This design was run with modified .lib files in place of the original ASAP7 PDK's. Gate delays, capacitances and power were changed (see the excerpt below), so these are not the results of the original ASAP7. The PDK's .lef, .gds and wire RC files are unchanged.

`src/rtl/pc_sequencer_if.sv`:
```
// Request/status bundle between the fetch controller and the PC sequencer.
// The master drives control requests; the sequencer drives PC and RAS status.
interface pc_sequencer_if #(
   parameter int AW = 10
);
   logic          stall;
   logic          trap_en;
   logic          ret_en;
   logic          call_en;
   logic          jump_en;
   logic [AW-1:0] jump_addr;
   logic          branch_en;
   logic [AW-1:0] branch_off;
   logic [AW-1:0] pc;
   logic [AW-1:0] pc_next;
   logic          ras_empty;
   logic          ras_full;
   logic          ras_overflow;
   logic          ras_underflow;

   modport master (
      output stall, trap_en, ret_en, call_en, jump_en, jump_addr, branch_en, branch_off,
      input  pc, pc_next, ras_empty, ras_full, ras_overflow, ras_underflow
   );

   modport slave (
      input  stall, trap_en, ret_en, call_en, jump_en, jump_addr, branch_en, branch_off,
      output pc, pc_next, ras_empty, ras_full, ras_overflow, ras_underflow
   );
endinterface

```
`src/rtl/pc_sequencer.sv`:
```
// Program-counter sequencer with a circular return-address stack.
// One-cycle redirect latency; stall freezes all state and drops requests (no queuing).
module pc_sequencer #(
   parameter int            AW        = 10,
   parameter int            RAS_DEPTH = 4,
   parameter logic [AW-1:0] RESET_VEC = '0,
   parameter logic [AW-1:0] TRAP_VEC  = 10'h3F0
) (
   input  logic          clk,
   input  logic          reset,
   pc_sequencer_if.slave bus
);
   localparam int            PW       = (RAS_DEPTH > 1) ? $clog2(RAS_DEPTH) : 1;
   localparam int            CW       = $clog2(RAS_DEPTH + 1);
   localparam logic [PW-1:0] PTR_LAST = PW'(RAS_DEPTH - 1);
   localparam logic [CW-1:0] CNT_FULL = CW'(RAS_DEPTH);

   logic [AW-1:0] pc_q;
   logic [AW-1:0] pc_nxt;
   logic [AW-1:0] pc_plus1;
   logic [AW-1:0] ras_mem [RAS_DEPTH];
   logic [PW-1:0] ptr_q;
   logic [PW-1:0] ptr_inc;
   logic [PW-1:0] ptr_dec;
   logic [CW-1:0] cnt_q;
   logic [CW-1:0] cnt_nxt;
   logic          do_push;
   logic          do_pop;
   logic          ovf_nxt;
   logic          unf_nxt;
   logic          empty_q;
   logic          full_q;
   logic          ovf_q;
   logic          unf_q;

   // ptr_q is the next free slot; when full it also names the oldest entry,
   // so a push while full overwrites the oldest without extra logic.
   always_comb begin
      ptr_inc  = (ptr_q == PTR_LAST) ? '0 : ptr_q + PW'(1);
      ptr_dec  = (ptr_q == '0) ? PTR_LAST : ptr_q - PW'(1);
      pc_plus1 = pc_q + AW'(1);
   end

   always_comb begin
      pc_nxt  = pc_plus1;
      cnt_nxt = cnt_q;
      do_push = 1'b0;
      do_pop  = 1'b0;
      ovf_nxt = 1'b0;
      unf_nxt = 1'b0;
      if (reset) begin
         pc_nxt  = RESET_VEC;
         cnt_nxt = '0;
      end else if (bus.stall) begin
         pc_nxt = pc_q;
      end else if (bus.trap_en) begin
         pc_nxt = TRAP_VEC;
      end else if (bus.ret_en) begin
         if (cnt_q == '0) begin
            pc_nxt  = TRAP_VEC;
            unf_nxt = 1'b1;
         end else begin
            pc_nxt  = ras_mem[ptr_dec];
            do_pop  = 1'b1;
            cnt_nxt = cnt_q - CW'(1);
         end
      end else if (bus.call_en) begin
         pc_nxt  = bus.jump_addr;
         do_push = 1'b1;
         if (cnt_q == CNT_FULL) begin
            ovf_nxt = 1'b1;
         end else begin
            cnt_nxt = cnt_q + CW'(1);
         end
      end else if (bus.jump_en) begin
         pc_nxt = bus.jump_addr;
      end else if (bus.branch_en) begin
         pc_nxt = pc_q + bus.branch_off;
      end
   end

   always_ff @(posedge clk) begin
      if (reset) begin
         pc_q    <= RESET_VEC;
         ptr_q   <= '0;
         cnt_q   <= '0;
         empty_q <= 1'b1;
         full_q  <= 1'b0;
         ovf_q   <= 1'b0;
         unf_q   <= 1'b0;
      end else begin
         pc_q    <= pc_nxt;
         cnt_q   <= cnt_nxt;
         empty_q <= (cnt_nxt == '0);
         full_q  <= (cnt_nxt == CNT_FULL);
         ovf_q   <= ovf_nxt;
         unf_q   <= unf_nxt;
         if (do_push) begin
            ptr_q <= ptr_inc;
         end else if (do_pop) begin
            ptr_q <= ptr_dec;
         end
      end
   end

   // Entry storage is never cleared; it is unreachable while the count is zero.
   always_ff @(posedge clk) begin
      if (do_push) begin
         ras_mem[ptr_q] <= pc_plus1;
      end
   end

   assign bus.pc            = pc_q;
   assign bus.pc_next       = pc_nxt;
   assign bus.ras_empty     = empty_q;
   assign bus.ras_full      = full_q;
   assign bus.ras_overflow  = ovf_q;
   assign bus.ras_underflow = unf_q;
endmodule

```
`src/flat_wrapper.sv`:
```
// flat-port wrapper written by rule: the top's interface ports become plain ports
module pc_sequencer_flat 
#(
   parameter int            AW        = 10,
   parameter int            RAS_DEPTH = 4,
   parameter logic [AW-1:0] RESET_VEC = '0,
   parameter logic [AW-1:0] TRAP_VEC  = 10'h3F0
)
  (clk, reset, bus_stall, bus_trap_en, bus_ret_en, bus_call_en, bus_jump_en, bus_jump_addr, bus_branch_en, bus_branch_off, bus_pc, bus_pc_next, bus_ras_empty, bus_ras_full, bus_ras_overflow, bus_ras_underflow);
  pc_sequencer_if #(.AW(AW)) bus_i ();
  input  logic clk;
  input  logic reset;
  input wire logic [$bits(bus_i.stall)-1:0] bus_stall;
  input wire logic [$bits(bus_i.trap_en)-1:0] bus_trap_en;
  input wire logic [$bits(bus_i.ret_en)-1:0] bus_ret_en;
  input wire logic [$bits(bus_i.call_en)-1:0] bus_call_en;
  input wire logic [$bits(bus_i.jump_en)-1:0] bus_jump_en;
  input wire logic [$bits(bus_i.jump_addr)-1:0] bus_jump_addr;
  input wire logic [$bits(bus_i.branch_en)-1:0] bus_branch_en;
  input wire logic [$bits(bus_i.branch_off)-1:0] bus_branch_off;
  output wire logic [$bits(bus_i.pc)-1:0] bus_pc;
  output wire logic [$bits(bus_i.pc_next)-1:0] bus_pc_next;
  output wire logic [$bits(bus_i.ras_empty)-1:0] bus_ras_empty;
  output wire logic [$bits(bus_i.ras_full)-1:0] bus_ras_full;
  output wire logic [$bits(bus_i.ras_overflow)-1:0] bus_ras_overflow;
  output wire logic [$bits(bus_i.ras_underflow)-1:0] bus_ras_underflow;
  assign bus_i.stall = bus_stall;
  assign bus_i.trap_en = bus_trap_en;
  assign bus_i.ret_en = bus_ret_en;
  assign bus_i.call_en = bus_call_en;
  assign bus_i.jump_en = bus_jump_en;
  assign bus_i.jump_addr = bus_jump_addr;
  assign bus_i.branch_en = bus_branch_en;
  assign bus_i.branch_off = bus_branch_off;
  assign bus_pc = bus_i.pc;
  assign bus_pc_next = bus_i.pc_next;
  assign bus_ras_empty = bus_i.ras_empty;
  assign bus_ras_full = bus_i.ras_full;
  assign bus_ras_overflow = bus_i.ras_overflow;
  assign bus_ras_underflow = bus_i.ras_underflow;
  pc_sequencer #(.AW(AW), .RAS_DEPTH(RAS_DEPTH), .RESET_VEC(RESET_VEC), .TRAP_VEC(TRAP_VEC)) u_core (.clk(clk), .reset(reset), .bus(bus_i));
endmodule
```
`config.mk`:
```
export PLATFORM = asap7
export DESIGN_NAME = pc_sequencer_flat
export DESIGN_NICKNAME = d
export VERILOG_FILES = /design/src/rtl/pc_sequencer_if.sv /design/src/rtl/pc_sequencer.sv /design/src/flat_wrapper.sv
export SDC_FILE = /design/constraint.sdc
export NUM_CORES = 1
export LEC_CHECK = 0
export BUFFER_PORTS_ARGS = -buffer_cell BUFx3_ASAP7_75t_R
export CAP_MARGIN = 20
export CORE_MARGIN = 1
export CORE_UTILIZATION = 63
export CORNER = TC
export CTS_CLUSTER_SIZE = 10
export DETAILED_ROUTE_END_ITERATION = 8
export HOLD_SLACK_MARGIN = 2.0
export PLACE_DENSITY = 0.83
export SYNTH_ARGS = -nofsm -noshare
export SYNTH_HDL_FRONTEND = slang
export SYNTH_SLANG_ARGS = --single-unit
export TC_NLDM_LIB_FILES = /design/modified/asap7sc7p5t_AO_RVT_TT_nldm_211120.lib /design/modified/asap7sc7p5t_INVBUF_RVT_TT_nldm_220122.lib /design/modified/asap7sc7p5t_OA_RVT_TT_nldm_211120.lib /design/modified/asap7sc7p5t_SIMPLE_RVT_TT_nldm_211120.lib /design/modified/asap7sc7p5t_SEQ_RVT_TT_nldm_220123.lib
export TNS_END_PERCENT = 1
```
`constraint.sdc`:
```
# times in ps, capacitances in fF
create_clock -name clk -period 1060 [get_ports clk]
set_clock_uncertainty 10 [all_clocks]
set_input_delay 106 -clock clk [delete_from_list [all_inputs] [get_ports clk]]
set_output_delay 106 -clock clk [all_outputs]
set_load 2 [all_outputs]
```
`asap7_excerpts/config.mk`:
```
# Excerpt of asap7/config.mk
# The design's config.mk overrides what is set with ?=.
export DONT_USE_CELLS          = *x1p*_ASAP7* *xp*_ASAP7*
export DONT_USE_CELLS          += SDF* ICG*
export PLACE_DENSITY ?= 0.60
export MIN_ROUTING_LAYER       ?= M2
export MIN_CLK_ROUTING_LAYER   ?= M4
export MAX_ROUTING_LAYER       ?= M7
```
`asap7_excerpts/tech.lef`:
```
# Excerpt of asap7/lef/asap7_tech_1x_201209.lef
LAYER M2
  TYPE ROUTING ;
  DIRECTION HORIZONTAL ;
  WIDTH 0.018 ;
  PITCH 0.045 0.036 ;
END M2
LAYER M3
  TYPE ROUTING ;
  DIRECTION VERTICAL ;
  PITCH 0.036 ;
  WIDTH 0.018 ;
END M3
LAYER M4
  TYPE ROUTING ;
  DIRECTION HORIZONTAL ;
  PITCH 0.048 ;
  WIDTH 0.024 ;
END M4
LAYER M5
  TYPE ROUTING ;
  DIRECTION VERTICAL ;
  PITCH 0.048 ;
  WIDTH 0.024 ;
END M5
LAYER M6
  TYPE ROUTING ;
  DIRECTION HORIZONTAL ;
  PITCH 0.064 ;
  WIDTH 0.032 ;
END M6
LAYER M7
  TYPE ROUTING ;
  DIRECTION VERTICAL ;
  PITCH 0.064 ;
  WIDTH 0.032 ;
  TYPE ROUTING ;
  DIRECTION VERTICAL ;
END M7
# Excerpt of asap7/lef/asap7sc7p5t_28_R_1x_220121a.lef
SITE asap7sc7p5t
  CLASS CORE ;
  SIZE 0.054 BY 0.270 ;
END asap7sc7p5t
```
`asap7_excerpts/setRC.tcl`:
```
# Excerpt of asap7/setRC.tcl
# kohm/um and fF/um, for estimates until the routed wires are extracted.
set_layer_rc -layer M2 -resistance 4.62311E-02 -capacitance 1.84542E-01
set_layer_rc -layer M3 -resistance 3.63251E-02 -capacitance 1.53955E-01
set_layer_rc -layer M4 -resistance 2.03083E-02 -capacitance 1.89434E-01
set_layer_rc -layer M5 -resistance 1.93005E-02 -capacitance 1.71593E-01
set_layer_rc -layer M6 -resistance 1.18619E-02 -capacitance 1.76146E-01
set_layer_rc -layer M7 -resistance 1.25311E-02 -capacitance 1.47030E-01
set_wire_rc -signal -resistance 3.23151E-02 -capacitance 1.73323E-01
set_wire_rc -clock -resistance 5.13971E-02 -capacitance 1.44549E-01
```
`asap7_excerpts/modified/cells.lib`:
```
/* modified .lib (not the original values) */
/* An excerpt, not the whole library; the values are the modified ones that the flow read. It holds,
   for a selection of cell families, the type with the most instances after synthesis of the first
   run. It also covers part of the worst setup path after synthesis of the first run. Some of that
   path's arcs have their delay table, with only the index points near the path's slews and loads.
   Of an arc's conditions, only those that set its delay on the path are kept. The other tables are
   samples, cut to their first index points. All files have the units and conditions of the first.
   Other cells, attributes and tables are omitted. */
/* /design/modified/asap7sc7p5t_AO_RVT_TT_nldm_211120.lib (modified) */
library (asap7sc7p5t_AO_RVT_TT_nldm_211120) {
  delay_model : table_lookup;
  capacitive_load_unit (1,ff);
  leakage_power_unit : "1pW";
  time_unit : "1ps";
  voltage_unit : "1V";
  nom_voltage : 0.7;
  lu_table_template (delay_template_7x7_x1) {
    variable_1 : input_net_transition;
    variable_2 : total_output_net_capacitance;
  }
  cell (AO21x1_ASAP7_75t_R) {
    area : 0.08748;
    leakage_power () {
      value : 161.373;
    }
    pin (Y) {
      direction : output;
      function : "(A1 * A2) + (B)";
      timing () {
        related_pin : "A1";
        timing_sense : positive_unate;
        timing_type : combinational;
        cell_rise (delay_template_7x7_x1) {
          index_1 ("5, 10, 20");
          index_2 ("0.72, 1.44");
          values ( \
            "18.0065, 21.5407", \
            "19.203, 22.7355", \
            "21.4007, 24.937" \
          );
        }
      }
    }
    pin (A1) {
      direction : input;
      capacitance : 0.733953;
      rise_capacitance : 0.733953;
      fall_capacitance : 0.722672;
    }
    pin (A2) {
      direction : input;
      capacitance : 0.752426;
      rise_capacitance : 0.752426;
      fall_capacitance : 0.751885;
    }
    pin (B) {
      direction : input;
      capacitance : 0.753373;
      rise_capacitance : 0.745153;
      fall_capacitance : 0.753373;
    }
  }
}
/* /design/modified/asap7sc7p5t_INVBUF_RVT_TT_nldm_220122.lib (modified) */
library (asap7sc7p5t_INVBUF_RVT_TT_nldm_211120) {
  lu_table_template (delay_template_7x7_x1) {
    variable_1 : input_net_transition;
    variable_2 : total_output_net_capacitance;
  }
  cell (BUFx2_ASAP7_75t_R) {
    area : 0.0729;
    leakage_power () {
      value : 204.639;
    }
    pin (Y) {
      direction : output;
      function : "A";
    }
    pin (A) {
      direction : input;
      capacitance : 0.726619;
      rise_capacitance : 0.726619;
      fall_capacitance : 0.726553;
    }
  }
  cell (BUFx6f_ASAP7_75t_R) {
    area : 0.1458;
    pin (Y) {
      direction : output;
      function : "A";
      timing () {
        related_pin : "A";
        timing_sense : positive_unate;
        timing_type : combinational;
        cell_rise (delay_template_7x7_x1) {
          index_1 ("10, 20, 40");
          index_2 ("5.76, 11.52");
          values ( \
            "38.803, 47.5757", \
            "45.5923, 54.3286", \
            "56.0128, 64.8451" \
          );
        }
      }
    }
    pin (A) {
      direction : input;
      capacitance : 1.6359;
      rise_capacitance : 1.6343;
      fall_capacitance : 1.6359;
    }
  }
  cell (INVx1_ASAP7_75t_R) {
    area : 0.04374;
    leakage_power () {
      value : 50.1356;
    }
    pin (Y) {
      direction : output;
      function : "!A";
      timing () {
        related_pin : "A";
        timing_sense : negative_unate;
        timing_type : combinational;
        cell_fall (delay_template_7x7_x1) {
          index_1 ("20, 40, 80, 160, 320");
          index_2 ("0.72, 1.44, 2.88, 5.76, 11.52, 23.04");
          values ( \
            "11.3188, 14.9792, 20.6099, 31.0206, 51.9669, 93.5588", \
            "14.8613, 19.9613, 27.5332, 39.2549, 60.0936, 101.617", \
            "19.4404, 26.564, 37.1802, 52.7996, 76.2005, 117.777", \
            "25.2207, 34.9876, 49.6894, 71.3757, 103.185, 150.63", \
            "32.0403, 45.3588, 65.6153, 95.5677, 139.639, 204.319" \
          );
        }
      }
    }
    pin (A) {
      direction : input;
      capacitance : 0.60133;
      rise_capacitance : 0.60133;
      fall_capacitance : 0.601058;
    }
  }
}
/* /design/modified/asap7sc7p5t_OA_RVT_TT_nldm_211120.lib (modified) */
library (asap7sc7p5t_OA_RVT_TT_nldm_211120) {
  lu_table_template (delay_template_7x7_x1) {
    variable_1 : input_net_transition;
    variable_2 : total_output_net_capacitance;
  }
  power_lut_template (power_template_7x7_x1) {
    variable_1 : input_transition_time;
    variable_2 : total_output_net_capacitance;
  }
  cell (OA21x2_ASAP7_75t_R) {
    area : 0.10206;
    leakage_power () {
      value : 184.935;
    }
    pin (Y) {
      direction : output;
      function : "(A1 * B) + (A2 * B)";
      timing () {
        related_pin : "B";
        timing_sense : positive_unate;
        timing_type : combinational;
        when : "(A1 * !A2)";
        cell_fall (delay_template_7x7_x1) {
          index_1 ("20, 40, 80");
          index_2 ("1.44, 2.88");
          values ( \
            "40.3766, 45.7792", \
            "51.394, 57.0021", \
            "66.5879, 72.6235" \
          );
        }
      }
      internal_power () {
        related_pin : "B";
        when : "(!A1 * A2)";
        rise_power (power_template_7x7_x1) {
          index_1 ("5, 10, 20");
          index_2 ("1.44, 2.88");
          values ( \
            "0.135589, 0.142142", \
            "0.132699, 0.139053", \
            "0.129432, 0.132374" \
          );
        }
      }
    }
    pin (A1) {
      direction : input;
      capacitance : 0.654527;
      rise_capacitance : 0.645631;
      fall_capacitance : 0.654527;
    }
    pin (A2) {
      direction : input;
      capacitance : 0.690171;
      rise_capacitance : 0.68903;
      fall_capacitance : 0.690171;
    }
    pin (B) {
      direction : input;
      capacitance : 0.675732;
      rise_capacitance : 0.675732;
      fall_capacitance : 0.666831;
    }
  }
}
/* /design/modified/asap7sc7p5t_SIMPLE_RVT_TT_nldm_211120.lib (modified) */
library (asap7sc7p5t_SIMPLE_RVT_TT_nldm_211120) {
  lu_table_template (delay_template_7x7_x1) {
    variable_1 : input_net_transition;
    variable_2 : total_output_net_capacitance;
  }
  power_lut_template (power_template_7x7_x1) {
    variable_1 : input_transition_time;
    variable_2 : total_output_net_capacitance;
  }
  cell (AND2x2_ASAP7_75t_R) {
    area : 0.08748;
    leakage_power () {
      value : 307.061;
    }
    pin (Y) {
      direction : output;
      function : "(A * B)";
      timing () {
        related_pin : "A";
        timing_sense : positive_unate;
        timing_type : combinational;
        cell_fall (delay_template_7x7_x1) {
          index_1 ("40, 80");
          index_2 ("1.44, 2.88");
          values ( \
            "39.1134, 43.0193", \
            "51.2517, 55.4457" \
          );
        }
      }
    }
    pin (A) {
      direction : input;
      capacitance : 0.468826;
      rise_capacitance : 0.468826;
      fall_capacitance : 0.456;
    }
    pin (B) {
      direction : input;
      capacitance : 0.510532;
      rise_capacitance : 0.510244;
      fall_capacitance : 0.510532;
    }
  }
  cell (FAx1_ASAP7_75t_R) {
    area : 0.20412;
    pin (CON) {
      direction : output;
      function : "(!A * !B) + (!A * !CI) + (!B * !CI)";
      timing () {
        related_pin : "CI";
        timing_sense : negative_unate;
        timing_type : combinational;
        when : "(!A * B)";
        cell_rise (delay_template_7x7_x1) {
          index_1 ("10, 20, 40");
          index_2 ("1.44, 2.88");
          values ( \
            "47.6148, 68.6469", \
            "53.3284, 74.3318", \
            "65.4744, 86.4877" \
          );
        }
      }
    }
    pin (SN) {
      direction : output;
      function : "(A * B * !CI) + (A * !B * CI) + (!A * B * CI) + (!A * !B * !CI)";
    }
    pin (A) {
      direction : input;
      capacitance : 1.82696;
      rise_capacitance : 1.82329;
      fall_capacitance : 1.82696;
    }
    pin (B) {
      direction : input;
      capacitance : 1.99671;
      rise_capacitance : 1.99586;
      fall_capacitance : 1.99671;
    }
    pin (CI) {
      direction : input;
      capacitance : 1.49446;
      rise_capacitance : 1.4923;
      fall_capacitance : 1.49446;
    }
  }
  cell (MAJx2_ASAP7_75t_R) {
    area : 0.13122;
    leakage_power () {
      value : 255.633;
    }
    pin (Y) {
      direction : output;
      function : "(A * B) + (A * C) + (B * C)";
    }
    pin (A) {
      direction : input;
      capacitance : 0.597618;
      rise_capacitance : 0.597254;
      fall_capacitance : 0.597618;
    }
    pin (B) {
      direction : input;
      capacitance : 1.12771;
      rise_capacitance : 1.11877;
      fall_capacitance : 1.12771;
    }
    pin (C) {
      direction : input;
      capacitance : 0.95901;
      rise_capacitance : 0.95901;
      fall_capacitance : 0.958178;
    }
  }
  cell (NAND2x1_ASAP7_75t_R) {
    area : 0.08748;
    leakage_power () {
      value : 104.008;
    }
    pin (Y) {
      direction : output;
      function : "(!A) + (!B)";
      timing () {
        related_pin : "A";
        timing_sense : negative_unate;
        timing_type : combinational;
        cell_rise (delay_template_7x7_x1) {
          index_1 ("5, 10, 20");
          index_2 ("0.72, 1.44");
          values ( \
            "12.4525, 16.0096", \
            "14.511, 18.1848", \
            "18.9008, 22.5054" \
          );
        }
      }
      internal_power () {
        related_pin : "B";
        rise_power (power_template_7x7_x1) {
          index_1 ("5, 10");
          index_2 ("0.72, 1.44");
          values ( \
            "0.131849, 0.137093", \
            "0.126662, 0.130771" \
          );
        }
      }
    }
    pin (A) {
      direction : input;
      capacitance : 1.02979;
      rise_capacitance : 1.02979;
      fall_capacitance : 0.99213;
    }
    pin (B) {
      direction : input;
      capacitance : 1.02994;
      rise_capacitance : 1.0284;
      fall_capacitance : 1.02994;
    }
  }
  cell (NOR2x1_ASAP7_75t_R) {
    area : 0.08748;
    leakage_power () {
      value : 86.1659;
    }
    pin (Y) {
      direction : output;
      function : "(!A * !B)";
      timing () {
        related_pin : "A";
        timing_sense : negative_unate;
        timing_type : combinational;
        cell_rise (delay_template_7x7_x1) {
          index_1 ("5, 10");
          index_2 ("0.72, 1.44, 2.88");
          values ( \
            "14.1491, 18.4264, 26.8526", \
            "16.4414, 20.7524, 29.2225" \
          );
        }
      }
    }
    pin (A) {
      direction : input;
      capacitance : 1.28174;
      rise_capacitance : 1.23359;
      fall_capacitance : 1.28174;
    }
    pin (B) {
      direction : input;
      capacitance : 1.30199;
      rise_capacitance : 1.30199;
      fall_capacitance : 1.29883;
    }
  }
  cell (OR3x1_ASAP7_75t_R) {
    area : 0.08748;
    leakage_power () {
      value : 150.155;
    }
    pin (Y) {
      direction : output;
      function : "(A) + (B) + (C)";
      timing () {
        related_pin : "A";
        timing_sense : positive_unate;
        timing_type : combinational;
        cell_rise (delay_template_7x7_x1) {
          index_1 ("5, 10");
          index_2 ("0.72, 1.44");
          values ( \
            "18.8927, 23.2383", \
            "21.2722, 25.6096" \
          );
        }
      }
    }
    pin (A) {
      direction : input;
      capacitance : 0.786707;
      rise_capacitance : 0.786707;
      fall_capacitance : 0.783918;
    }
    pin (B) {
      direction : input;
      capacitance : 0.735572;
      rise_capacitance : 0.720518;
      fall_capacitance : 0.735572;
    }
    pin (C) {
      direction : input;
      capacitance : 0.735953;
      rise_capacitance : 0.719494;
      fall_capacitance : 0.735953;
    }
  }
  cell (XNOR2x2_ASAP7_75t_R) {
    area : 0.16038;
    leakage_power () {
      value : 227.076;
    }
    pin (Y) {
      direction : output;
      function : "(A * B) + (!A * !B)";
      timing () {
        related_pin : "B";
        timing_sense : negative_unate;
        timing_type : combinational;
        when : "!A";
        cell_fall (delay_template_7x7_x1) {
          index_1 ("20, 40, 80");
          index_2 ("1.44, 2.88, 5.76");
          values ( \
            "69.9759, 76.6459, 87.5137", \
            "77.1561, 83.8173, 94.6763", \
            "87.4577, 94.0708, 104.897" \
          );
        }
      }
    }
    pin (A) {
      direction : input;
      capacitance : 1.08937;
      rise_capacitance : 1.0846;
      fall_capacitance : 1.08937;
    }
    pin (B) {
      direction : input;
      capacitance : 1.05319;
      rise_capacitance : 1.05319;
      fall_capacitance : 0.936062;
    }
  }
}
/* /design/modified/asap7sc7p5t_SEQ_RVT_TT_nldm_220123.lib (modified) */
library (asap7sc7p5t_SEQ_RVT_TT_nldm_220123) {
  lu_table_template (delay_template_7x7) {
    variable_1 : input_net_transition;
    variable_2 : total_output_net_capacitance;
  }
  power_lut_template (passive_power_template_7x1) {
    variable_1 : input_transition_time;
  }
  cell (DFFHQNx1_ASAP7_75t_R) {
    area : 0.2916;
    leakage_power () {
      value : 356.092;
    }
    pin (QN) {
      direction : output;
      function : "IQN";
      timing () {
        related_pin : "CLK";
        timing_sense : non_unate;
        timing_type : rising_edge;
        cell_rise (delay_template_7x7) {
          index_1 ("5, 10, 20");
          index_2 ("0.72, 1.44, 2.88");
          values ( \
            "49.6987, 54.864, 63.2766", \
            "51.528, 56.6991, 65.1135", \
            "54.9818, 60.1544, 68.5678" \
          );
        }
      }
    }
    pin (CLK) {
      direction : input;
      capacitance : 0.678872;
      rise_capacitance : 0.678488;
      fall_capacitance : 0.678872;
      internal_power () {
        when : "(!D * !QN)";
        fall_power (passive_power_template_7x1) {
          index_1 ("5, 10, 20");
          values ( \
            "0.390209, 0.387875, 0.383864" \
          );
        }
      }
    }
    pin (D) {
      direction : input;
      capacitance : 0.799115;
      rise_capacitance : 0.799115;
      fall_capacitance : 0.79466;
    }
    ff (IQN,IQNN) {
      clocked_on : "CLK";
      next_state : "!D";
    }
  }
}
```
Results with the modified .lib:
Use of the excerpt's cells after synthesis of the first run

Instances and area:

| cell type        | number | total area (µm²) |
|---|---|---|
| DFFHQNx1         | 59     | 17.204 |
| NAND2x1          | 47     | 4.112 |
| OA21x2           | 44     | 4.491 |
| INVx1            | 42     | 1.837 |
| AO21x1           | 35     | 3.062 |
| XNOR2x2          | 17     | 2.726 |
| NOR2x1           | 17     | 1.487 |
| AND2x2           | 16     | 1.400 |
| OR3x1            | 15     | 1.312 |
| BUFx2            | 12     | 0.875 |
| BUFx6f           | 7      | 1.021 |
| MAJx2            | 4      | 0.525 |
| FAx1             | 1      | 0.204 |
| other types (23) | 126    | 14.624 |
| all cells        | 442    | 54.879 |

Worst setup path after synthesis of the first run, arc by arc

OpenSTA, ideal clock, no wires.

Path type: reg-to-output
Launch clock arrival: 0.0 ps

Arcs:

| cell type | timing arc | edges        | input transition (ps) | fanout | load capacitance (fF) | cell delay (ps) | output arrival (ps) |
|---|---|---|---|---|---|---|---|
| DFFHQNx1  | CLK to QN  | rise to rise | 0.0                   | 1      | 1.63                  | 54.2            | 54.2 |
| BUFx6f    | A to Y     | rise to rise | 28.1                  | 9      | 6.04                  | 50.2            | 104.4 |
| INVx1     | A to Y     | rise to fall | 28.1                  | 6      | 5.91                  | 34.9            | 139.3 |
| AND2x2    | A to Y     | fall to fall | 48.6                  | 1      | 1.49                  | 41.9            | 181.2 |
| FAx1      | CI to CON  | fall to rise | 13.9                  | 2      | 1.69                  | 53.5            | 234.6 |
| INVx1     | A to Y     | rise to fall | 100.9                 | 2      | 1.26                  | 26.9            | 261.5 |
| OA21x2    | B to Y     | fall to fall | 31.8                  | 1      | 0.65                  | 43.8            | 305.3 |
| OA21x2    | A1 to Y    | fall to fall | 17.2                  | 3      | 3.11                  | 55.9            | 361.2 |
| OAI22x1   | B1 to Y    | fall to rise | 30.6                  | 1      | 1.05                  | 35.6            | 396.8 |
| XNOR2x2   | B to Y     | rise to fall | 50.2                  | 1      | 0.69                  | 76.3            | 473.1 |
| OA21x2    | A2 to Y    | fall to fall | 18.2                  | 2      | 1.15                  | 48.9            | 522.0 |
| OA211x2   | A1 to Y    | fall to fall | 21.5                  | 1      | 2.00                  | 67.2            | 589.2 |

Arrival time: 589.2 ps
Required time: 944.0 ps
Setup slack: 354.8 ps

Results with the modified .lib:
==> results of run 1 <==
-- flip-flops by register name (all words and copies together), names as in the netlist --
signal and count:
u_core.bus.ras_overflow 1, u_core.bus.ras_underflow 1, u_core.bus.ras_full 1, u_core.cnt_q 3, u_core.bus.pc 10, u_core.ptr_q 2, u_core.ras_mem 40, u_core.bus.ras_empty 1
-- cell families after synthesis --
group	Yosys count
xor+xnor	21
compound gates	150
buf+inv	69
simple gates	138
flops	59
fa+ha+maj	5
-- cell type report --
cell class	instances	area (um2)
Timing Repair Buffer	60	5.147
Fill cell	477	23.78
Inverter	45	2.012
Sequential cell	59	17.20
Clock inverter	6	1.094
Multi-Input combinational cell	314	33.27
Clock buffer	10	0.7727
Tap cell	68	1.983
-- where the power goes --
| group | total (mW) | switching [mW] | leakage [nW] | internal (mW) |
|---|---|---|---|---|
| combinational | 0.0460 | 0.0217 | 53.4 | 0.0242 |
| sequential | 0.0571 | 0.00642 | 20.1 | 0.0507 |
| clock | 0.0545 | 0.0371 | 1.95 | 0.0174 |
-- cells in the mapped netlist (all sizes together), types with 4 or more instances --
cell type  count
DFFHQN        59
NAND2         47
INV           45
OA21          44
AO21          35
OA211         28
BUF           24
XNOR2         18
NOR2          17
AND2          16
AND3          15
OR3           15
OR2           11
AOI21          8
OR4            8
OAI21          7
AO222          6
AO22           6
AND4           5
AO221          5
AO32           5
AOI211         4
MAJ            4
-- per-layer routing --
layer / routed length (um) / vias to the layer above / share of wire (%)
M7: 0 / - / 0
M6: 0 / 0 / 0
M5: 29 / 0 / 2.5
M4: 100 / 38 / 8.7
M3: 573 / 242 / 50
M2: 443 / 2294 / 39
M1: - / 1651 / -
-- worst paths after layout --
path                                            from              endpoint  slack [ps]  cells past startpoint
worst max register to register      u_core.bus.pc[0]      u_core.bus.pc[6]         413                     10
worst max-delay path                u_core.bus.pc[0]        bus_pc_next[6]          90                     11
worst min-delay path                bus_jump_addr[2]      u_core.bus.pc[2]          10                      4
worst min register to register  u_core.ras_mem[2][2]  u_core.ras_mem[2][2]          64                      2
-- critical path, stage by stage (launching register included) --
cell and delay (ps):
DFFHQNx1 106, INVx1 54, AND2x2 47, FAx1 57
INVx1 30, OA21x2 46, OA21x2 60, OAI22x1 40
XNOR2x2 78, OA21x2 50, OA211x2 65, BUFx3 52
-- through the flow --
stage,cell area (um2),instances
3_5_place_dp,59.11,539
4_1_cts,61.41,561
5_1_grt,61.48,562
6_report,61.48,562
2_1_floorplan,54.88,442
3_3_place_gp,59.11,539
==> summary.txt, run 1 <==
Power and ir drop
  – Pwr dens: 2563 nW/um2
  – Peak VDD IR: about 0.8 mV
  – Lkg Pwr: 75.53 nW
  – Tot Pwr: 0.1576 mW

Final layout
  – Share of post-route cells with drive strength above 1: 42.31%
  – Antenna Cells: 0
  – Core Util, Final: 72.11%
  – Nets: 518
  – Most frequent cells in the layout: 59 x DFFHQNx1, 53 x BUFx3, 47 x NAND2x1
  – Layout area overhead: 12.04%
  – Most common cell after layout, fill and taps aside: DFFHQNx1

Logic synthesis
  – Xor and xnor area share after synthesis: 6.164%
  – Number of synthesized register bits: slightly below 60
  – Top cell type's share of synthesized area: around a third
  – Avg Inst Size Synth: 0.1242 um2
  – Area contributors post-synth: DFFHQNx1 31%, OA21x2 8.2%, NAND2x1 7.5%, OA211x2 6.0%, AO21x1 5.6%
  – Register area share after synthesis: 31.35%
  – Most used DFF post-synth: DFFHQNx1
  – Distinct cell type count after synthesis: 36
  – Yosys warnings: 1
  – Cell taking the most area after synthesis: DFFHQNx1
  – Simple-Gate Fraction of Synth Area: 22.64%
  – Largest family of logic cells by synthesized area: compound AO/OA/AOI/OAI gates
  – Compound-Gate Fraction of Synth Area: 30.50%
  – Syn Nets: ~470
  – Area share of fa/ha/maj cells after synthesis: ~1.3%
  – Async SR Flop Fraction: 0%
  – Post-Syn Instances: 442
  – Synth Cell Area: 54.88 um2

Route
  – DRT antenna net count: 0
  – Via density: 7.518
  – Vias: approximately 4200
  – Drt initial violations: about 140
  – Drc violations: 0
  – Avg WL per Cell: a little over 2 um
  – Pre-Repair DR Iteration Count: 4
  – WL final: between 1000 and 1500 um

Job
  – Max-Cap Viols: 0

Critical path
  – Crit path kind: register to output pin
  – WP data required: 944 ps
  – Critical Path Start Type: register
  – Max FO, Critical Path: 9
  – Critical Path End Type: output pin
  – WP data arrival: 854 ps

Clock tree
  – Setup Fix Bufs, Post-CTS: 0
  – Clk buf depth: 2
  – H-tree depth: 3
  – # clock sinks: 59
  – Number of instances resized during post-cts repair: 0
  – Hold_buf cts: 6
  – Worst-Skew Late Latency: ~170 ps
  – CTS Buf Count: 9
  – TritonCTS clock tree: built
  – Clock slew seen by the registers of the worst setup and hold paths: 95 ps
  – Root Buffer: BUFx2

Global routing
  – First-pass GRT wire length: 1804 um
  – Global Route Usage Sum: 11.05%
  – Grt total ovfl: 0
  – Vias in the first global route: 3901
  – GR Util M2: 25.04%
  – M4 global-route usage: 2.827%
  – Largest net degree at the start of global routing: 27
  – M3 usage: 23.18%
  – GRT busiest layer: M2

Floorplanning
  – FP Rows: 34
  – Core area: between 80 and 90 um2
  – Die Width: 11.33 um
  – Die Y: 11.33 um
  – Die footprint: 128.4 um2
  – Starting Density: 64.36%
  – # IOs: 52

Placement
  – RD Place Congestion: about 0.57
  – Buffers on Ports: 51
  – HPWL after DPL: ~840 um
  – Pre-CTS WS: 288.3 ps

Min path
  – Worst min-delay path class: input port to register

Timing
  – Period utilization: 91.47%
  – Tightest hold margin: about 10 ps
  – Fin worst setup slack: 90.38 ps
  – Crit path time final: ~970 ps
  – Final Max Tran Viols: 0
  – Post-Route Setup TNS: 0 ps
  – Setup violators final: 0
  – Maximum clock frequency: 1.031 GHz
  – Final hold vios: 0
  – RSZ-0062 raised after global routing: false
  – Max_slew headroom: 15.62%
  – Worst Max-Slew Pin Slew: 270.0 ps

Outcome
  – Status: finished, final reports clean
No activity file was read; power rests on OpenSTA's default activity.
==> inputs of run 2 (changes only) <==
--- a/config.mk
+++ b/config.mk
@@ -8,12 +8,12 @@
 export BUFFER_PORTS_ARGS = -buffer_cell BUFx3_ASAP7_75t_R
 export CAP_MARGIN = 20
 export CORE_MARGIN = 1
-export CORE_UTILIZATION = 63
+export CORE_UTILIZATION = 59
 export CORNER = TC
 export CTS_CLUSTER_SIZE = 10
 export DETAILED_ROUTE_END_ITERATION = 8
 export HOLD_SLACK_MARGIN = 2.0
-export PLACE_DENSITY = 0.83
+export PLACE_DENSITY = 0.78
 export SYNTH_ARGS = -nofsm -noshare
 export SYNTH_HDL_FRONTEND = slang
 export SYNTH_SLANG_ARGS = --single-unit
==> constraint.sdc (replaced) <==
# times in ps, capacitances in fF
create_clock -name clk -period 910 [get_ports clk]
set_clock_uncertainty 10 [all_clocks]
set_input_delay 91 -clock clk [delete_from_list [all_inputs] [get_ports clk]]
set_output_delay 91 -clock clk [all_outputs]
set_load 2 [all_outputs]
Results with the modified .lib:
==> summary.txt, run 2 (synthesized netlist as in run 1, its figures left out) <==
Critical path
  – Crit-path slowest cell: DFFHQNx2 (was DFFHQNx1)
  – Most common cell on crit path: OA21x2 (unchanged)
  – Worst-path cell chain: INVx2, AND2x2, FAx1, INVx1, OA21x2, OA21x2, OAI22x1, XNOR2x2, OA21x2, OA211x2, BUFx3 (was INVx1, AND2x2, FAx1, INVx1, OA21x2, OA21x2, OAI22x1, XNOR2x2, OA21x2, OA211x2, BUFx3)
  – WP data required: 809 ps (was 944 ps)
  – Critical Path End Type: output pin (unchanged)
  – Critical Path Start Type: register (unchanged)
  – WP data arrival: 776 ps (was 854 ps)
  – Crit-path max cell delay: 82 ps (was 106 ps)
  – Crit path kind: register to output pin (unchanged)
  – Max FO, Critical Path: 6 (was 9)

Route
  – Drt initial violations: 123 (was 137)
  – DRT antenna net count: 0 (unchanged)
  – M2 Routed Length: 428 um (was 443 um)
  – WL final: 1123 um (was 1146 um)
  – Via density: 7.327 (was 7.518)
  – DR WL M4: 102 um (was 100 um)
  – Pre-Repair DR Iteration Count: 4 (unchanged)
  – M3 wire len: 561 um (was 573 um)
  – Vias: 4235 (was 4225)
  – Drc violations: 0 (unchanged)
  – Avg WL per Cell: 1.943 um (was 2.039 um)

Clock tree
  – Root Buffer: BUFx2 (unchanged)
  – TritonCTS clock tree: built (unchanged)
  – Worst-Skew Late Latency: 165 ps (was 167 ps)
  – Clock slew seen by the registers of the worst setup and hold paths: 91 ps (was 95 ps)
  – Clk buf depth: 2 (unchanged)
  – H-tree depth: 3 (unchanged)
  – CTS Buf Count: 9 (unchanged)
  – # clock sinks: 59 (unchanged)

Placement
  – RD Place Congestion: 0.5565 (was 0.5742)
  – HPWL after DPL: 816 um (was 844.3 um)
  – Buffers on Ports: 51 (unchanged)

Floorplanning
  – # IOs: 52 (unchanged)
  – Starting Density: 60.42% (was 64.36%)
  – FP Rows: 35 (was 34)
  – Die footprint: 135.6 um2 (was 128.4 um2)
  – Die Y: 11.64 um (was 11.33 um)
  – Die Width: 11.64 um (was 11.33 um)
  – Core area: 90.83 um2 (was 85.26 um2)

Power and ir drop
  – Pwr dens: 2932 nW/um2 (was 2563 nW/um2)
  – Tot Pwr: 0.1823 mW (was 0.1576 mW)
  – Lkg Pwr: 78.05 nW (was 75.53 nW)
  – Peak VDD IR: 1.138 mV (was 0.7919 mV)

Timing
  – Final Max Tran Viols: 0 (unchanged)
  – Maximum clock frequency: around 1.1 GHz
  – Post-Route Setup TNS: 0 ps (unchanged)
  – Period utilization: ~96%
  – Worst Max-Slew Pin Slew: 262.2 ps (was 270.0 ps)
  – Final hold vios: 0 (unchanged)
  – Crit path time final: 877.1 ps
  – RSZ-0062 raised after global routing: false (unchanged)
  – Setup violators final: 0 (unchanged)
  – Max_slew headroom: 18.05% (was 15.62%)

Min path
  – Worst min-delay path class: input port to register (unchanged)

Final layout
  – Fillers: 538 (was 477)
  – Max reg flops: 40 (unchanged)
  – Nets: 532 (was 518)
  – Share of post-route cells with drive strength above 1: 44.49% (was 42.31%)
  – Antenna Cells: 0 (unchanged)
  – Layout area overhead: 13.31% (was 12.04%)
  – Most frequent cells in the layout: 58 x BUFx3, 58 x DFFHQNx1, 47 x NAND2x1 (was 59 x DFFHQNx1, 53 x BUFx3, 47 x NAND2x1)
  – Most flops, register: u_core.ras_mem (unchanged)

Global routing
  – Grt total ovfl: 0 (unchanged)
  – Global Route Usage Sum: 10.21% (was 11.05%)
  – Largest net degree at the start of global routing: 25 (was 27)
  – First-pass GRT wire length: 1810 um (was 1804 um)
  – Vias in the first global route: 3912 (was 3901)

Outcome
  – Status: finished, final reports clean (unchanged)

Job
  – Max-Cap Viols: 0 (unchanged)
## run 2: cell count changes in the layout (fill, tap and decap cells not counted)
cell,change
INVx1,-2
INVx4,-1
INVx2,+2
BUFx2,+10
DFFHQNx1,-1
DFFHQNx2,+1
BUFx3,+5
CKINVDCx6p67,-2
BUFx4f,+1
INVx5,+1
## run 2: worst max-delay path, delay by kind of cell (launching register included)
kind | cells | cell delay (ps)
AOI/OAI and AO/OA | 5 | 258
xor gates and xnor gates | 1 | 77
adders and majority gates | 1 | 55
buffers and inverters | 3 | 101
DFF | 1 | 82
and+or+nand+nor | 1 | 35
## run 2: final cells by class
class	instances	area, um2	share of cell area, %
well taps	70	2.041	3.283
multi-input cells	314	33.27	53.51
clock inverters	4	0.4082	0.6565
repair buffers	74	6.240	10.04
clock buffers	12	0.9623	1.547
inverters	45	2.041	3.283
flip-flops and latches	59	17.22	27.69
## run 2: through the flow
| step | instance area (um2) | setup slack (ps) | hold WS [ps] | util [%] | cells |
|---|---|---|---|---|---|
| 2_1_floorplan | 54.88 | 219.8 | 61.55 | - | 442 |
| 3_3_place_gp | 59.25 | 163.9 | 63.07 | 65.23 | 542 |
| 3_5_place_dp | 59.25 | 155.0 | 63.75 | 65.23 | 542 |
| 4_1_cts | 61.75 | 10.10 | 2.943 | 67.98 | 573 |
| 5_1_grt | 62.18 | 11.75 | 6.241 | 68.46 | 578 |
| 6_report | 62.18 | 32.86 | 14.47 | 68.46 | 578 |
## run 2: repair_timing
| item | CTS | global route |
|---|---|---|
| endpoints found under the setup margin | 2 | 1 |
| hold endpoints to repair | 15 | 2 |
| setup buffers | 1 | 3 |
| gates resized for setup | 1 | 2 |
| pin swaps | 0 | 1 |
| hold buffers | 14 | 2 |
## run 2: final timing paths
check                  startpoint              endpoint  slack [ps]  cells past startpoint
max reg2reg      u_core.bus.pc[0]      u_core.bus.pc[7]         297                      8
min              bus_jump_addr[0]      u_core.bus.pc[0]          14                      4
min reg2reg  u_core.ras_mem[1][6]  u_core.ras_mem[1][6]          64                      2
max              u_core.bus.pc[0]        bus_pc_next[6]          33                     11
## run 2: layer usage
metal / share of wire (%) / vias up / global-route usage [%]
M7: 0 / - / 0
M4: 9.1 / 45 / 3.192
M5: 2.7 / 0 / 1.928
M2: 38 / 2266 / 22.98
M6: 0 / 0 / 0
M1: - / 1678 / -
M3: 50 / 246 / 21.35
## run 2: power breakdown
group,switching (mW),leakage (nW),internal [mW],total [mW]
registers,0.00737,20.2,0.0590,0.0664
clock network,0.0397,1.93,0.0214,0.0611
logic,0.0255,55.9,0.0293,0.0549
==> inputs of run 3 (changes only) <==
--- a/config.mk
+++ b/config.mk
@@ -14,6 +14,8 @@
 export DETAILED_ROUTE_END_ITERATION = 8
 export HOLD_SLACK_MARGIN = 2.0
 export PLACE_DENSITY = 0.78
+export RECOVER_POWER = 25
+export SETUP_SLACK_MARGIN = 10.0
 export SYNTH_ARGS = -nofsm -noshare
 export SYNTH_HDL_FRONTEND = slang
 export SYNTH_SLANG_ARGS = --single-unit
Results with the modified .lib:
==> summary.txt, run 3 (synthesized netlist as in run 1, its figures left out) <==
Final layout
  – Max reg flops: 40 (unchanged)
  – Most common cell after layout, fill and taps aside: DFFHQNx1
  – Most flops, register: u_core.ras_mem (unchanged)
  – Layout area overhead: 12.99% (was 13.31%)
  – Share of post-route cells with drive strength above 1: 44.49% (unchanged)
  – Antenna Cells: 0 (unchanged)
  – Most frequent cells in the layout: 58 x DFFHQNx1, 47 x NAND2x1, 46 x BUFx3 (was 58 x BUFx3, 58 x DFFHQNx1, 47 x NAND2x1)
  – Nets: 532 (unchanged)
  – Core Util, Final: 68.27% (was 68.46%)

Timing
  – Crit path time final: 876.6 ps (was 877.1 ps)
  – Maximum clock frequency: 1.141 GHz (was 1.140 GHz)
  – Final Max Tran Viols: 0 (unchanged)
  – Setup violators final: 0 (unchanged)
  – Period utilization: 96.33% (was 96.39%)
  – Max_slew headroom: 18.03% (was 18.05%)
  – Post-Route Setup TNS: 0 ps (unchanged)
  – Worst Max-Slew Pin Slew: 262.3 ps (was 262.2 ps)
  – RSZ-0062 raised after global routing: false (unchanged)
  – Final hold vios: 0 (unchanged)

Route
  – Vias: 4225 (was 4235)
  – DRT antenna net count: 0 (unchanged)
  – Drc violations: 0 (unchanged)
  – Via density: 7.310 (was 7.327)
  – WL final: 1123 um (unchanged)
  – Drt initial violations: 130 (was 123)
  – Avg WL per Cell: 1.943 um (unchanged)
  – Pre-Repair DR Iteration Count: 4 (unchanged)

Clock tree
  – # clock sinks: 59 (unchanged)
  – CTS Buf Count: 9 (unchanged)
  – Clock slew seen by the registers of the worst setup and hold paths: 92 ps (was 91 ps)
  – Worst-Skew Late Latency: 165 ps (about the same)
  – TritonCTS clock tree: built (unchanged)
  – Clk buf depth: 2 (unchanged)
  – H-tree depth: 3 (unchanged)
  – Root Buffer: BUFx2 (unchanged)

Power and ir drop
  – Peak VDD IR: 1.135 mV (was 1.138 mV)
  – Pwr dens: 2934 nW/um2 (was 2932 nW/um2)
  – Lkg Pwr: 77.14 nW (was 78.05 nW)

Floorplanning
  – Die Width: 11.64 um (unchanged)
  – FP Rows: 35 (unchanged)
  – Die Y: 11.64 um (unchanged)
  – # IOs: 52 (unchanged)
  – Core area: 90.83 um2 (unchanged)
  – Starting Density: 60.42% (unchanged)
  – Die footprint: 135.6 um2 (unchanged)

Min path
  – Worst Hold Depth: 4 (unchanged)
  – Worst min-delay path class: input port to register (unchanged)

Global routing
  – Grt total ovfl: 0 (unchanged)
  – Global Route Usage Sum: 10.21% (unchanged)
  – GRT busiest layer: M2 (unchanged)
  – M3 usage: 21.35% (unchanged)
  – Largest net degree at the start of global routing: 25 (unchanged)
  – Vias in the first global route: 3912 (unchanged)
  – M4 global-route usage: 3.192% (unchanged)
  – First-pass GRT wire length: 1810 um (unchanged)
  – GR Util M2: 22.98% (unchanged)

Job
  – Max-Cap Viols: 0 (unchanged)

Critical path
  – Most common cell on crit path: OA21x2 (unchanged)
  – WP data required: 809 ps (about the same)
  – Crit path kind: register to output pin (unchanged)
  – Critical Path End Type: output pin (unchanged)
  – Worst-path cell chain: INVx2, AND2x2, FAx1, INVx1, OA21x2, OA21x2, OAI22x1, XNOR2x2, OA21x2, OA211x2, BUFx3 (unchanged)
  – Max FO, Critical Path: 6 (unchanged)
  – WP data arrival: 776 ps (about the same)
  – Buffers and inverters on the worst path: 3 (unchanged)
  – Critical Path Start Type: register (unchanged)
  – Reg2Reg Depth: 8 (unchanged)
  – Crit-path max cell delay: 82 ps (about the same)
  – Crit path max-delay family: compound AO/OA/AOI/OAI gates (unchanged)
  – Crit-path slowest cell: DFFHQNx2 (unchanged)
  – Crit path depth: 11 (unchanged)

Outcome
  – Status: finished, final reports clean (unchanged)

Placement
  – Buffers on Ports: 51 (unchanged)
  – HPWL after DPL: 816 um (unchanged)
  – RD Place Congestion: 0.5565 (unchanged)
-- run 3: changes by cell type in the layout (fill, tap and decap cells not counted) --
cell / change
BUFx2: +12
BUFx3: -12
-- run 3: what timing repair did --
item	CTS	global route
setup buffers	1	3
hold buffers	14	2
gates resized for setup	1	2
setup endpoints to repair	2	2
pin swaps	0	1
hold endpoints to repair	15	2
-- run 3: tightest hold or removal path, cell delays in order --
cell     delay, ps
BUFx2           31
BUFx3           38
AO21x1          26
AO222x2         31
-- run 3: layout make-up --
class	count	area, um2
Clock buffer	12	0.9623
Clock inverter	4	0.4082
Sequential cell	59	17.22
Timing Repair Buffer	74	6.065
Tap cell	70	2.041
Multi-Input combinational cell	314	33.27
Inverter	45	2.041
Fill cell	543	28.82
-- run 3: final timing paths --
path	start	to	slack, ps
min	bus_jump_addr[0]	u_core.bus.pc[0]	14
max reg2reg	u_core.bus.pc[0]	u_core.bus.pc[7]	296
min reg2reg	u_core.ras_mem[1][6]	u_core.ras_mem[1][6]	64
max	u_core.bus.pc[0]	bus_pc_next[6]	33
-- run 3: through the flow --
step | power [mW] | instance area [um2] | hold slack [ps] | cells | worst slack, ps
after global routing | 0.1874 | 62.01 | 6.241 | 578 | 12.24
after floorplan | 0.1101 | 54.88 | 61.55 | 442 | 219.8
after detailed placement | 0.1208 | 59.25 | 63.75 | 542 | 155.0
after global placement | 0.1202 | 59.25 | 63.07 | 542 | 163.9
final | 0.1819 | 62.01 | 13.75 | 578 | 33.39
after CTS | 0.1820 | 61.75 | 2.943 | 573 | 10.10
-- run 3: metal layers --
layer,vias up,routed length [um]
M6,0,0
M1,1678,-
M3,245,560
M4,45,102
M7,-,0
M2,2257,429
M5,0,31
-- run 3: where the power goes --
part | switching, mW | leakage, nW | internal (mW) | total [mW]
Combinational | 0.0254 | 55.0 | 0.0289 | 0.0544
Clock | 0.0397 | 1.93 | 0.0214 | 0.0611
Sequential | 0.00736 | 20.2 | 0.0590 | 0.0663
Total | 0.0725 | 77.1 | 0.109 | 0.182
